`src/rtl/lighthouse_sync_tx_pkg.sv`:
```
// Shared types for the lighthouse sync pulse transmitter: FSM states,
// the 3-bit {skip,data,axis} pulse code and its field positions.
package lighthouse_sync_tx_pkg;

  typedef enum logic [1:0] {
    ST_IDLE  = 2'd0,
    ST_PULSE = 2'd1,
    ST_GAP   = 2'd2
  } state_e;

  typedef logic [2:0] code_t;

  localparam int CODE_SKIP_BIT = 2;
  localparam int CODE_DATA_BIT = 1;
  localparam int CODE_AXIS_BIT = 0;
  localparam int CODE_MAX      = 7;

  // Number of STEP_WIDTH increments a code adds to the base pulse width.
  function automatic int unsigned code_weight(input code_t code);
    return {29'd0, code[CODE_SKIP_BIT], code[CODE_DATA_BIT], code[CODE_AXIS_BIT]};
  endfunction

endpackage

```
`src/rtl/lighthouse_sync_tx_tick_divider.sv`:
```
// Tick prescaler: one tick every 2^DIV enabled clocks. The counter is
// parked at zero while disabled so the first enabled clock always ticks.
module tick_divider #(
  parameter int DIV = 2
) (
  input  logic clk,
  input  logic rst,
  input  logic en,
  output logic tick
);

  // DIV=0 still gets a one-bit register that simply stays at zero.
  localparam int PW = (DIV > 0) ? DIV : 1;

  logic [PW-1:0] presc_q;

  // Wrapping prescaler, held at zero when disabled or when no division is needed.
  always_ff @(posedge clk) begin
    if (rst || !en || (DIV == 0)) begin
      presc_q <= '0;
    end else begin
      presc_q <= presc_q + 1'b1;
    end
  end

  assign tick = en && (presc_q == '0);

endmodule

```
`src/rtl/lighthouse_sync_tx.sv`:
```
// Lighthouse sync pulse transmitter. Each period emits one pulse whose
// width encodes a 3-bit code; the period length can be trimmed once by
// a clamped signed phase adjustment. Codes arrive through a one-entry
// buffer; an empty buffer at period start falls back to DEFAULT_CODE.
module lighthouse_sync_tx
  import lighthouse_sync_tx_pkg::*;
#(
  parameter int    WIDTH        = 32,
  parameter int    DIV          = 2,
  parameter int    PERIOD       = 1000,
  parameter int    BASE_WIDTH   = 60,
  parameter int    STEP_WIDTH   = 10,
  parameter code_t DEFAULT_CODE = 3'd0
) (
  input  logic             clk,
  input  logic             rst,
  input  logic             en,
  input  logic [2:0]       code_in,
  input  logic             code_valid,
  output logic             code_ready,
  input  logic [15:0]      phase_adj,
  input  logic             phase_adj_valid,
  output logic             pulse_out,
  output logic             frame_start,
  output logic             underrun,
  output logic [WIDTH-1:0] count_out
);

  // The shortest adjusted period must still leave a gap after the widest pulse.
  generate
    if (PERIOD - PERIOD / 4 <= BASE_WIDTH + CODE_MAX * STEP_WIDTH) begin : g_bad_period
      $error("lighthouse_sync_tx: PERIOD too short for widest pulse plus adjustment");
    end
    if (WIDTH < 16) begin : g_bad_width
      $error("lighthouse_sync_tx: WIDTH must hold the 16-bit phase adjustment");
    end
  endgenerate

  localparam logic [WIDTH-1:0]        ONE      = WIDTH'(1);
  localparam logic signed [WIDTH-1:0] ADJ_MAX  = WIDTH'(PERIOD / 4);
  localparam logic signed [WIDTH-1:0] ADJ_MIN  = -ADJ_MAX;
  localparam logic signed [WIDTH-1:0] PERIOD_S = WIDTH'(PERIOD);
  localparam logic signed [WIDTH-1:0] BASE_S   = WIDTH'(BASE_WIDTH);
  localparam logic signed [WIDTH-1:0] STEP_S   = WIDTH'(STEP_WIDTH);

  state_e                   state_q;
  logic [WIDTH-1:0]         count_q;
  logic [WIDTH-1:0]         width_q;
  logic [WIDTH-1:0]         length_q;
  logic                     pulse_q;
  logic                     frame_q;
  logic                     underrun_q;
  logic                     buf_valid_q;
  code_t                    buf_code_q;
  logic signed [WIDTH-1:0]  adj_q;

  logic                     tick;
  logic                     start_period;
  code_t                    load_code;
  logic signed [15:0]       adj_in;
  logic signed [WIDTH-1:0]  adj_ext;
  logic signed [WIDTH-1:0]  adj_clamped_d;
  logic signed [WIDTH-1:0]  width_d;
  logic signed [WIDTH-1:0]  length_d;

  tick_divider #(
    .DIV (DIV)
  ) u_tick_divider (
    .clk  (clk),
    .rst  (rst),
    .en   (en),
    .tick (tick)
  );

  // A period starts on the first tick out of IDLE, or on the last tick of the gap.
  assign start_period = tick &&
                        ((state_q == ST_IDLE) ||
                         ((state_q == ST_GAP) && (count_q == length_q - ONE)));

  assign load_code     = buf_valid_q ? buf_code_q : DEFAULT_CODE;
  assign width_d       = BASE_S + STEP_S * $signed(WIDTH'(code_weight(load_code)));
  assign length_d      = PERIOD_S + adj_q;

  assign adj_in        = phase_adj;
  assign adj_ext       = WIDTH'(adj_in);
  assign adj_clamped_d = (adj_ext > ADJ_MAX) ? ADJ_MAX :
                         (adj_ext < ADJ_MIN) ? ADJ_MIN : adj_ext;

  // Pulse FSM: IDLE until enabled, PULSE for width ticks, GAP until length ticks elapse.
  always_ff @(posedge clk) begin
    if (rst) begin
      state_q    <= ST_IDLE;
      count_q    <= '0;
      width_q    <= '0;
      length_q   <= '0;
      pulse_q    <= 1'b0;
      frame_q    <= 1'b0;
      underrun_q <= 1'b0;
    end else begin
      frame_q    <= 1'b0;
      underrun_q <= 1'b0;
      if (!en) begin
        state_q <= ST_IDLE;
        count_q <= '0;
        pulse_q <= 1'b0;
      end else if (start_period) begin
        state_q    <= ST_PULSE;
        count_q    <= '0;
        pulse_q    <= 1'b1;
        frame_q    <= 1'b1;
        underrun_q <= !buf_valid_q;
        width_q    <= width_d;
        length_q   <= length_d;
      end else if (tick) begin
        case (state_q)
          ST_PULSE: begin
            count_q <= count_q + ONE;
            if (count_q == width_q - ONE) begin
              state_q <= ST_GAP;
              pulse_q <= 1'b0;
            end
          end
          ST_GAP: begin
            count_q <= count_q + ONE;
          end
          default: begin
          end
        endcase
      end
    end
  end

  // Code buffer and pending phase adjustment; both are consumed at period start.
  always_ff @(posedge clk) begin
    if (rst) begin
      buf_valid_q <= 1'b0;
      buf_code_q  <= '0;
      adj_q       <= '0;
    end else begin
      // An accept can only coincide with a start when the buffer was already empty.
      if (code_valid && code_ready) begin
        buf_valid_q <= 1'b1;
        buf_code_q  <= code_in;
      end else if (start_period) begin
        buf_valid_q <= 1'b0;
      end
      // A value captured in the start cycle survives the clear and serves the next period.
      if (phase_adj_valid) begin
        adj_q <= adj_clamped_d;
      end else if (start_period) begin
        adj_q <= '0;
      end
    end
  end

  assign code_ready  = !buf_valid_q;
  assign pulse_out   = pulse_q;
  assign frame_start = frame_q;
  assign underrun    = underrun_q;
  assign count_out   = count_q;

endmodule

```
`config.mk`:
```
export PLATFORM = ihp-sg13g2
export DESIGN_NAME = lighthouse_sync_tx
export DESIGN_NICKNAME = d
export VERILOG_FILES = /design/src/rtl/lighthouse_sync_tx_pkg.sv /design/src/rtl/lighthouse_sync_tx_tick_divider.sv /design/src/rtl/lighthouse_sync_tx.sv
export SDC_FILE = /design/constraint.sdc
export NUM_CORES = 1
export LEC_CHECK = 0
export BUFFER_PORTS_ARGS = -buffer_cell sg13g2_buf_2
export CORE_ASPECT_RATIO = 1.2
export CORE_MARGIN = 17
export CORE_UTILIZATION = 55
export CTS_CLUSTER_DIAMETER = 120
export CTS_CLUSTER_SIZE = 5
export DETAILED_ROUTE_END_ITERATION = 10
export PLACE_DENSITY = 0.78
export SLEW_MARGIN = 0
export SYNTH_ARGS = -nofsm -noshare
export SYNTH_HDL_FRONTEND = slang
export SYNTH_SLANG_ARGS = --single-unit
```
`constraint.sdc`:
```
create_clock -name clk -period 2.6 [get_ports clk]
set_input_delay 0.26 -clock clk [delete_from_list [all_inputs] [get_ports clk]]
set_output_delay 0.26 -clock clk [all_outputs]
set_load 0.005 [all_outputs]
```
# Word level (Yosys, flattened, before mapping)
# Index checks and enable logic that the tools add are counted.
classes:
  reduce_logical: 23
  n_bitwise: 2
  magnitude_cmp: 2
  mux: 16
  multipliers: 1
  eq_ne: 4
  n_div: 0
  n_shift: 0
  addsub: 6
ops:
  columns: ["cell", "count"]
  rows:
  - ["two-way mux 32 bit", 4]
  - ["== test 32 bit", 2]
  - ["subtractor 32 x 1 -> 32 bit (second input constant)", 2]
  - ["adder 11 x 32 -> 32 bit (first input constant)", 1]
  - ["adder 32 x 1 -> 32 bit (second input constant)", 1]
  - ["greater-than comparator 16 x 9 -> 1 bit (second input constant)", 1]
  - ["< comparator 16 x 9 -> 1 bit (second input constant)", 1]
  - ["two-way mux 1 bit", 11]
  - ["nonzero test 2 bit", 5]
  - ["adder 6 x 7 -> 8 bit (first input constant)", 1]
  - ["multiplier 3 x 3 -> 6 bit (first input constant)", 1]
  - ["AND reduction 3 bit", 2]
  - ["OR reduction 3 bit", 2]
  - ["logical AND 1 bit", 4]
  - ["logical NOT 2 bit", 2]
  - ["AND reduction 2 bit", 2]
  - ["OR reduction 2 bit", 2]
  - ["two-way mux 3 bit", 1]
  - ["adder 2 x 1 -> 2 bit (second input constant)", 1]
  - ["== test 2 x 1 -> 1 bit (second input constant)", 1]
  - ["== test 2 bit (second input constant)", 1]
  - ["logical NOT 1 bit", 2]
  - ["logical OR 1 bit", 2]
  - ["inverter 1 bit", 2]
word_totals:
  ramBits: 0
  mem_bits_ro: 0
  inputBits: 24
  out_inout_bits: 36
  mem_count: 0
  latchBits: 0
  wordCells: 66
  regBits: 139

# Depth between registers and ports, before layout
# Gate-level depths: netlist of run 1.
logic_depth:
  word_depth: 7
  depth_mapped: 12
  ltp_nobuf: 8

# By module
# A second synthesis of run 1 with hierarchy kept.
unflattened:
  cells_unflattened: 554
  hier_area_um2: 8630.9
by_module_without_submodules:
  columns: ["module", "n_inst", "seq_area_each_um2", "cells_each", "area_each_um2"]
  rows:
  - ["lighthouse_sync_tx", 1, 3576.2, 545, 8465.8]
  - ["tick_divider", 1, 98.0, 9, 165.1]

# Least setup slack after synthesis of run 1
# No wires, ideal clock.
synth_timing:
  kind: "reg2reg"
  start: "register length_q[9]"
  end: "register length_q[5]"
  arrival_time_ps: 1501
  path_stages_with_launch: 12
  synth_period_minus_slack_ps: 1619
  path_buffers: 3
  path_slack_ps: 981
  required_ps: 2482
  setup_ps: 118
  path_cell_list: "dfrbpq_1 -> or3_1 -> buf_2 -> nor4_1 -> a21oi_1 -> mux2_1 -> nor4_1 -> nand4_1 -> buf_4 -> and2_1 -> buf_4 -> mux2_1"
synth_between:
  elab_chain_cells: 6
synth_rtl:
  columns: ["item", "line", "source"]
  rows:
  - ["from (decl)", "lighthouse_sync_tx.sv:49", "logic [WIDTH-1:0] length_q;"]
  - ["from (signal assigned)", "lighthouse_sync_tx.sv:113", "length_q <= length_d;"]
  - ["subtractor 32 x 1 -> 32 bit", "lighthouse_sync_tx.sv:78", "((state_q == ST_GAP) && (count_q == length_q - ONE)));"]
  - ["== test 32 bit", "lighthouse_sync_tx.sv:78", null]
  - ["logical AND 1 bit", "lighthouse_sync_tx.sv:78", null]
  - ["logical OR 1 bit", "lighthouse_sync_tx.sv:77", "((state_q == ST_IDLE) ||"]
  - ["logical AND 1 bit", "lighthouse_sync_tx.sv:76", "assign start_period = tick &&"]
  - ["AND reduction 2 bit (no line)", null, null]
# No other way between the ends.
# A chain may end at the register's enable or synchronous reset.

# Worst setup path after layout of run 1
layout_timing:
  start: "register length_q[0]"
  end: "register adj_q[3]"
layout_between:
  elab_chain_cells: 6
layout_rtl:
  columns: ["item", "line", "source"]
  rows:
  - ["subtractor 32 x 1 -> 32 bit", "lighthouse_sync_tx.sv:78", null]
  - ["== test 32 bit", "lighthouse_sync_tx.sv:78", null]
  - ["logical AND 1 bit", "lighthouse_sync_tx.sv:78", null]
  - ["logical OR 1 bit", "lighthouse_sync_tx.sv:77", null]
  - ["logical AND 1 bit", "lighthouse_sync_tx.sv:76", null]
  - ["nonzero test 2 bit (no line)", null, null]
  - ["to (signal assigned)", "lighthouse_sync_tx.sv:149", "adj_q <= adj_clamped_d;"]
  - ["to (decl)", "lighthouse_sync_tx.sv:55", "logic signed [WIDTH-1:0] adj_q;"]
# No other way between the ends.

==> qor.yml, run 1 <==
outcome:
  outcome: "finished with violations"
  violations: "max-fanout violations"
grt:
  gr-total-overflow: 0
  grtUsageTotal: 0.0839
  grt_pass1_wl_um: 23800
  grt_max_degree: 17
  grt_pass1_vias: 3811
  antenna_found_initial: 0
critical_path:
  required_ns: 2.81
  cp.arrival_ns: 2.39
  setup.worst_path.end_class: "flip-flop"
  timing.setup.critical_path_class: "flip-flop to flip-flop"
  worstSetupStartpointType: "flip-flop"
  path_max_fanout: 8
drt:
  drc: 0
  finalWirelength_um: 14300
  wl_metal4_um: 794
  first_pass_iters: 5
  via_per_inst: 5.62
  ant_nets: 0
  route.vias.total: 3708
  highest_layer: "Metal4"
  wl_metal2_um: 7790
  drtIter0Drc: 289
  wl_per_cell_um: 21.6
  wl_metal3_um: 5700
timing:
  setup_tns_ns: 0
  worst_slack_ns: 0.414
  report.final.slew_viol_count: 0
  worst_slew_pin_slew_ns: 0.425
  fin_crit_sh: 0.841
  clock.fmax_mhz: 457
  fin_skew_ns: 0.00567
  rsz0062_at_grt: "false"
  slew_headroom: 0.830
  fin_crit_ns: 2.19
  setup_viol: 0
  fin_hold_ws_ns: 0.0902
  drv_fanout: 1
  hold_viol_final: 0
logic_synthesis:
  synth_comb_area_leader: "simple AND/OR/NAND/NOR gates"
  synth_area_um2: 8290
  ys.warnings.count: 1
  synth.distinct_cells: 36
  synthSimpleGateAreaFrac: 0.281
  synth_compound_area_frac: 0.0601
  synthCells: 519
  synth-xor-area-share: 0.107
  ys_seq_area_frac: 0.443
  postSynthAreaPerCell_um2: 16.0
  synth.area.mux_share: 0.0416
  ys_ff_latch: 75
clock_tree:
  clk_pin_slew_ns: 0.03
  numCtsBuffers: 17
  postCtsHoldBufs: 0
  post_cts.repair.setup_buffers: 0
  cts_root_buf: "buf_4"
  clk_latency_ns: 0.33
  clockBufferDepth: 2
  htree_levels: 4
  cts_resized: 0
  cts_tree: "done"
  cts_sinks: 75
place:
  gp_congestion: 0.524
  hpwl_um: 11500
  numPortBuffers: 59
  place_ws_ns: 0.453
  dp_cells: 638
power_and_ir_drop:
  leakage_nw: 370
  vdd_drop_max_uv: 3300
  finalPower_w: 0.00264
  p_per_area_nw_per_um2: 278
floorplanning:
  nWellTaps: 0
  die_x_um: 146
  initial_utilization: 0.563
  coreArea_um2: 14700
  io_pins: 60
  dieArea_um2: 24600
  die_y_um: 169
  num_rows: 35
hold_path:
  min_path_type: "input pin to flip-flop"
run:
  cap_violations: 0
layout:
  syn_to_final_growth_pct: 14.4
  nets: 681
  final_cell_count_no_fill: 660
  drive_above_1_share: 0.133
  diodes: 0
==> sequential cells by signal (all words and copies together), names as in the netlist <==
signal                  cells
count_out                  32
length_q                   17
adj_q                       9
width_q                     7
buf_code_q                  3
state_q                     2
u_tick_divider.presc_q      2
buf_valid_q                 1
frame_start                 1
underrun                    1
==> cell usage in the layout (no fill, tap or decap), types with 20 or more instances in the layout <==
master,Yosys,routed
a21oi_1,23,23
buf_1,15,20
buf_2,4,59
dfrbpq_1,75,75
inv_1,19,24
nand2_1,28,28
nand2b_1,20,20
nor2_1,71,71
nor2b_1,32,32
o21ai_1,24,24
tiehi,1,75
xnor2_1,37,37
xor2_1,24,24
==> cells in the mapped netlist <==
library cell	n	area share
dfrbpq_1	75	0.44
inv_2	1	0.00088
and2_1	5	0.0055
nor3_1	15	0.016
o21ai_1	24	0.026
buf_8	9	0.026
and4_1	1	0.0018
nor2b_1	32	0.035
nor4_2	2	0.0053
nand4_1	18	0.024
a21oi_1	23	0.025
nand2b_1	20	0.022
or4_1	3	0.0053
and3_1	2	0.0031
tiehi	1	0.00088
or2_1	6	0.0066
nor3_2	3	0.0059
inv_1	19	0.012
buf_1	15	0.013
xnor2_1	37	0.065
xor2_1	24	0.042
nand3b_1	2	0.0031
a221oi_1	2	0.0035
nand2_1	28	0.025
nor4_1	17	0.022
nand3_1	19	0.021
buf_4	6	0.011
a22oi_1	4	0.0052
nor2b_2	2	0.0031
buf_2	4	0.0044
and3_2	1	0.0015
or3_1	6	0.0092
nand2_2	1	0.0013
mux2_1	19	0.042
nor2_2	2	0.0026
nor2_1	71	0.062
==> per-layer routing <==
layer	track usage	vias up
Metal1	-	2004
Metal2	0.225	1609
Metal3	0.119	95
Metal4	0.00525	0
Metal5	0	-
==> metrics by stage <==
step,util,area (um^2)
2_1_floorplan,-,8830
3_3_place_gp,0.615,9070
5_1_grt,0.644,9490
4_1_cts,0.644,9490
3_5_place_dp,0.615,9070
6_report,0.644,9490
==> final timing paths <==
path / from / end / slack [ns] / depth (start not counted)
setup / recovery: length_q[0] / adj_q[3] / 0.41 / 9
hold reg to reg: u_tick_divider.presc_q[0] / u_tick_divider.presc_q[0] / 0.29 / 1
setup reg to reg: length_q[0] / adj_q[3] / 0.41 / 9
hold / removal: rst / buf_code_q[0] / 0.09 / 2
==> final cells by class <==
type	instances	area, um^2
Clock buffer	17	392
Clock inverter	5	27.2
Fill cell	753	5250
Inverter	20	111
Multi-Input combinational cell	389	4060
Sequential cell	75	3670
Tie cell	75	544
Timing Repair Buffer	79	680
==> kinds of logic (layout without fill, tap and decap cells) <==
group | after synthesis | after routing
multiplexers | 19 | 19
flip-flops | 75 | 75
XOR/XNOR | 61 | 61
AND/OR/NAND/NOR | 256 | 256
AO/OA/AOI/OAI | 53 | 53
buffers and inverters | 54 | 121
other | 1 | 75
==> critical path, stage by stage, from the launching register on <==
cell and delay [ns]:
dfrbpq_1 0.21, nor3_2 0.20, nand3_1 0.29, nor2_1 0.13, mux2_1 0.19, nor4_1 0.15
nand4_1 0.30, nand3_1 0.27, buf_1 0.22, o21ai_1 0.10
==> report_power, final <==
group          switching (W)  total, W  internal (W)
Combinational       0.000124  0.000234      0.000110
Clock               0.000306  0.000775      0.000469
Sequential         0.0000256   0.00163       0.00160
Total               0.000455   0.00264       0.00218
(Power assumes the default switching activity.)
==> run 2: changes to the inputs <==
Settings changed: CORE_UTILIZATION 55 to 53.
Clock period 2.6 ns to 1.79 ns, I/O delays scaled along.
==> qor.yml, run 2 (synthesis gave the netlist of run 1 again) <==
floorplanning:
  coreArea_um2: 15100
  die_x_um: 148
  dieArea_um2: 25300
  initial_utilization: 0.551
  nWellTaps: 0
  io_pins: 60
  die_y_um: 171
  num_rows: 35
critical_path:
  path_buf_inv: 3
  slowest_delay_ns: 0.19
  timing.setup.critical_path_class: "flip-flop to flip-flop"
  required_ns: 2.00
  worstPathCellList: "or3_1, buf_1, nor4_2, a21oi_2, mux2_1, nor4_2, nand4_1, buf_2, and2_2, buf_4, mux2_1"
  setup.worst_path.end_class: "flip-flop"
  cp.arrival_ns: 1.94
  r2r_start: "length_q[11]"
  crit_start: "length_q[11]"
  worstSetupStartpointType: "flip-flop"
  cp_top_family: "simple AND/OR/NAND/NOR gates"
  path_max_fanout: 8
  crit_slowest_cell: "dfrbpq_2"
timing:
  fin_crit_sh: 0.966
  hold_viol_final: 0
  setup_viol: 0
  slew_headroom: 0.893
  fin_skew_ns: 0.00661
  fin_crit_ns: 1.73
  report.final.slew_viol_count: 0
  clock.fmax_mhz: 579
  drv_fanout: 1
  rsz0062_at_grt: "true"
  fin_hold_ws_ns: 0.0193
  worst_slew_pin_slew_ns: 0.268
clock_tree:
  clk_pin_slew_ns: 0.03
  numCtsBuffers: 17
  htree_levels: 4
  cts_sinks: 75
  clockBufferDepth: 2
  clk_latency_ns: 0.34
  cts_root_buf: "buf_4"
  cts_tree: "done"
  postCtsHoldBufs: 0
grt:
  top_usage_layer: "Metal2"
  grt_pass1_wl_um: 23800
  grtUsageTotal: 0.0824
  grt_pass1_vias: 3843
  gr-usage-metal2: 0.223
  use_metal4: 0.00145
  grt_util_metal3: 0.117
  antenna_found_initial: 0
  gr-total-overflow: 0
  grt_max_degree: 17
power_and_ir_drop:
  p_per_area_nw_per_um2: 391
  finalPower_w: 0.00389
  vdd_drop_max_uv: 5670
  leakage_nw: 368
drt:
  wl_per_cell_um: 20.9
  first_pass_iters: 4
  via_per_inst: 5.52
  drtIter0Drc: 288
  drc: 0
  route.vias.total: 3873
  ant_nets: 0
  finalWirelength_um: 14700
run:
  cap_violations: 0
layout:
  layout_commonest_cell: "tiehi"
  diodes: 0
  drive_above_1_share: 0.167
  syn_to_final_growth_pct: 19.9
  final_cell_mix: "tiehi (75), dfrbpq_1 (70), nor2_1 (69)"
  largest_reg_flops: 32
  nets: 723
  design_area_um2: 9940
place:
  hpwl_um: 11500
  post_dp_cell_area_um2: 9280
  gp_congestion: 0.556
  numPortBuffers: 59
hold_path:
  min_path_type: "input pin to flip-flop"
  min_from: "code_in[1]"
outcome:
  violations: "max-fanout violations"
  outcome: "finished with violations"
==> run 2: through the flow <==
step	cells	util	setup TNS, ns	setup WS, ns
floorplan	593	-	0	0.171
global placement	662	0.616	0	0.00990
detailed placement	662	0.616	-0.564	-0.0491
CTS	687	0.647	0	0.00103
global route	702	0.661	-0.202	-0.0272
finish	702	0.661	0	0.0616
==> run 2: routing by layer <==
| metal | share of wire | routed length [um] |
|---|---|---|
| Metal2 | 0.55 | 8050 |
| Metal3 | 0.39 | 5720 |
| Metal4 | 0.062 | 908 |
| Metal5 | 0.0016 | 24 |
==> run 2: final cells by class <==
cell class                 instances  area (um^2)
fill                             768         5110
multi-input combinational        389         4120
sequential                        75         3680
timing repair buffer             121         1070
tie                               75          544
clock buffer                      17          392
inverter                          20          111
clock inverter                     5         27.2
==> run 2: worst register-to-register path: stages, from the launching register on <==
cell and delay [ns]:
dfrbpq_2 0.19, or3_1 0.17, buf_1 0.09, nor4_2 0.13
a21oi_2 0.11, mux2_1 0.15, nor4_2 0.15, nand4_1 0.14
buf_2 0.12, and2_2 0.12, buf_4 0.11, mux2_1 0.14
==> run 2: worst paths after layout <==
check | slack (ns) | depth (start not counted) | endpoint
hold reg to reg | 0.29 | 2 | length_q[11]
setup / recovery | 0.06 | 11 | length_q[6]
setup reg to reg | 0.06 | 11 | length_q[6]
hold / removal | 0.02 | 3 | buf_code_q[1]
==> run 2: repair_timing <==
item | in CTS | in global routing
pin swaps | 2 | 22
gates resized for setup | 1 | 23
setup endpoints to repair | 42 | 67
setup buffers | 3 | 16
==> run 2: power breakdown <==
part           internal, W  total (W)  switching, W
Clock             0.000681    0.00113      0.000446
Sequential         0.00233    0.00236     0.0000299
Combinational     0.000196   0.000399      0.000203
==> run 3: changes to the inputs <==
Settings changed: CORE_UTILIZATION 53 to 35, CTS_BUF_LIST set to sg13g2_buf_4 sg13g2_buf_8 sg13g2_buf_16, PLACE_DENSITY 0.78 to unset, PLACE_DENSITY_LB_ADDON set to 0.05.
==> qor.yml, run 3 (synthesis gave the netlist of run 1 again) <==
outcome:
  outcome: "finished with violations"
  violations: "max-fanout violations"
timing:
  drv_fanout: 1
  rsz0062_at_grt: "true"
  setup_viol: 0
  worst_slew_pin_slew_ns: 0.277
  fin_crit_sh: 0.972
  clock.fmax_mhz: 575
  fin_skew_ns: 0.0127
  fin_hold_ws_ns: 0.0580
  report.final.slew_viol_count: 0
  slew_headroom: 0.889
  fin_crit_ns: 1.74
  hold_viol_final: 0
layout:
  largest_reg_flops: 32
  diodes: 0
  syn_to_final_growth_pct: 27.4
  drive_above_1_share: 0.179
  layout_commonest_cell: "tiehi"
  nets: 740
  final_cell_mix: "tiehi (75), dfrbpq_1 (71), buf_2 (69)"
place:
  gp_congestion: 0.557
  numPortBuffers: 59
  hpwl_um: 13100
clock_tree:
  clk_pin_slew_ns: 0.03
  cts_sinks: 75
  numCtsBuffers: 17
  clk_latency_ns: 0.30
  htree_levels: 4
  cts_root_buf: "buf_8"
  clockBufferDepth: 2
  cts_tree: "done"
critical_path:
  cp_top_family: "simple AND/OR/NAND/NOR gates"
  required_ns: 1.96
  cp.arrival_ns: 1.91
  slowest_delay_ns: 0.22
  setup.worst_path.end_class: "flip-flop"
  path_buf_inv: 3
  crit_slowest_cell: "dfrbpq_1"
  path_max_fanout: 8
  worstSetupStartpointType: "flip-flop"
  timing.setup.critical_path_class: "flip-flop to flip-flop"
  worstPathCellList: "nand4_1, nor2_2, nand3_1, buf_4, mux2_1, nor4_2, nand4_1, buf_4, and2_2, buf_8, mux2_1"
grt:
  gr-usage-metal2: 0.170
  top_usage_layer: "Metal2"
  use_metal4: 0
  grt_pass1_vias: 3957
  antenna_found_initial: 0
  grtUsageTotal: 0.0644
  grt_max_degree: 17
  grt_pass1_wl_um: 25600
  grt_util_metal3: 0.0960
  gr-total-overflow: 0
power_and_ir_drop:
  p_per_area_nw_per_um2: 446
  intPower_w: 0.00389
  finalPower_w: 0.00471
  leakage_nw: 842
  swShare: 0.173
  power.switching_w: 0.000817
  power_frac_seq: 0.502
  combinationalPowerShare: 0.091
  vdd_drop_max_uv: 5080
  pwr-share-clk: 0.408
floorplanning:
  num_rows: 44
  nWellTaps: 0
  die_x_um: 175
  dieArea_um2: 35400
  initial_utilization: 0.356
  io_pins: 60
  die_y_um: 203
  coreArea_um2: 23300
drt:
  ant_nets: 0
  first_pass_iters: 4
  via_per_inst: 5.44
  drc: 0
  drtIter0Drc: 149
  wl_per_cell_um: 22.9
  finalWirelength_um: 16500
  route.vias.total: 3909
run:
  cap_violations: 0
hold_path:
  min_path_type: "input pin to flip-flop"
[run 3: changes by cell type in the layout (fill, tap and decap cells not counted)]
cell and delta:
nor4_2 +2, buf_1 +9, nor2_2 +3, nor4_1 -2, buf_8 -7, buf_16 +16, dfrbpq_2 -1, nor2_1 -3
buf_2 +3, buf_4 -4, dfrbpq_1 +1
[run 3: worst register-to-register path: cells and delay by family (launching register included)]
family / cells / stage delay, ns
AND/OR/NAND/NOR: 6 / 0.81
buffers and inverters: 3 / 0.32
multiplexers: 2 / 0.27
flip-flops: 1 / 0.22
[run 3: layout make-up]
type	instances	area (um^2)
Timing Repair Buffer	138	1300
Clock inverter	5	27.2
Inverter	20	111
Multi-Input combinational cell	389	4150
Clock buffer	17	749
Tie cell	75	544
Sequential cell	75	3680
Fill cell	1464	12700
[run 3: timing repair]
| action | CTS | global route |
|---|---|---|
| pin swaps | 2 | 16 |
| resized for setup | 1 | 26 |
| setup buffers | 2 | 12 |
| endpoints found under the setup margin | 15 | 68 |
| hold buffers | 0 | 0 |
[run 3: final timing paths]
check	start	endpoint	slack, ns	cells after the start
worst min-delay path	code_in[1]	buf_code_q[1]	0.06	3
worst min register to register	u_tick_divider.presc_q[0]	u_tick_divider.presc_q[0]	0.29	1
worst max-delay path	count_out[24]	width_q[3]	0.05	11
worst max register to register	count_out[24]	width_q[3]	0.05	11
[run 3: stage by stage]
| stage | TNS, ns | area [um^2] | worst slack [ns] | util | instances |
|---|---|---|---|---|---|
| final | 0 | 10600 | 0.0497 | 0.453 | 719 |
| after global routing | -1.63 | 10600 | -0.0671 | 0.453 | 719 |
| after CTS | 0 | 10400 | 0.000425 | 0.444 | 707 |
| after detailed placement | -0.114 | 9540 | -0.0310 | 0.409 | 683 |
| after global placement | -0.0583 | 9540 | -0.0351 | 0.409 | 683 |
| after floorplan | 0 | 8830 | 0.171 | - | 593 |
[run 3: layer usage]
layer / wire length, um / share of wire
Metal5: 0 / 0
Metal4: 382 / 0.023
Metal3: 6750 / 0.41
Metal2: 9320 / 0.57
[run 3: power by group through the flow]
stage / clock network [W] / logic (W) / registers, W
3_3_place_gp: 0 / 0.000387 / 0.00238
6_report: 0.00192 / 0.000428 / 0.00236
3_5_place_dp: 0 / 0.000391 / 0.00238
5_1_grt: 0.00204 / 0.000472 / 0.00237
2_1_floorplan: 0 / 0.000280 / 0.00238
4_1_cts: 0.00196 / 0.000402 / 0.00236
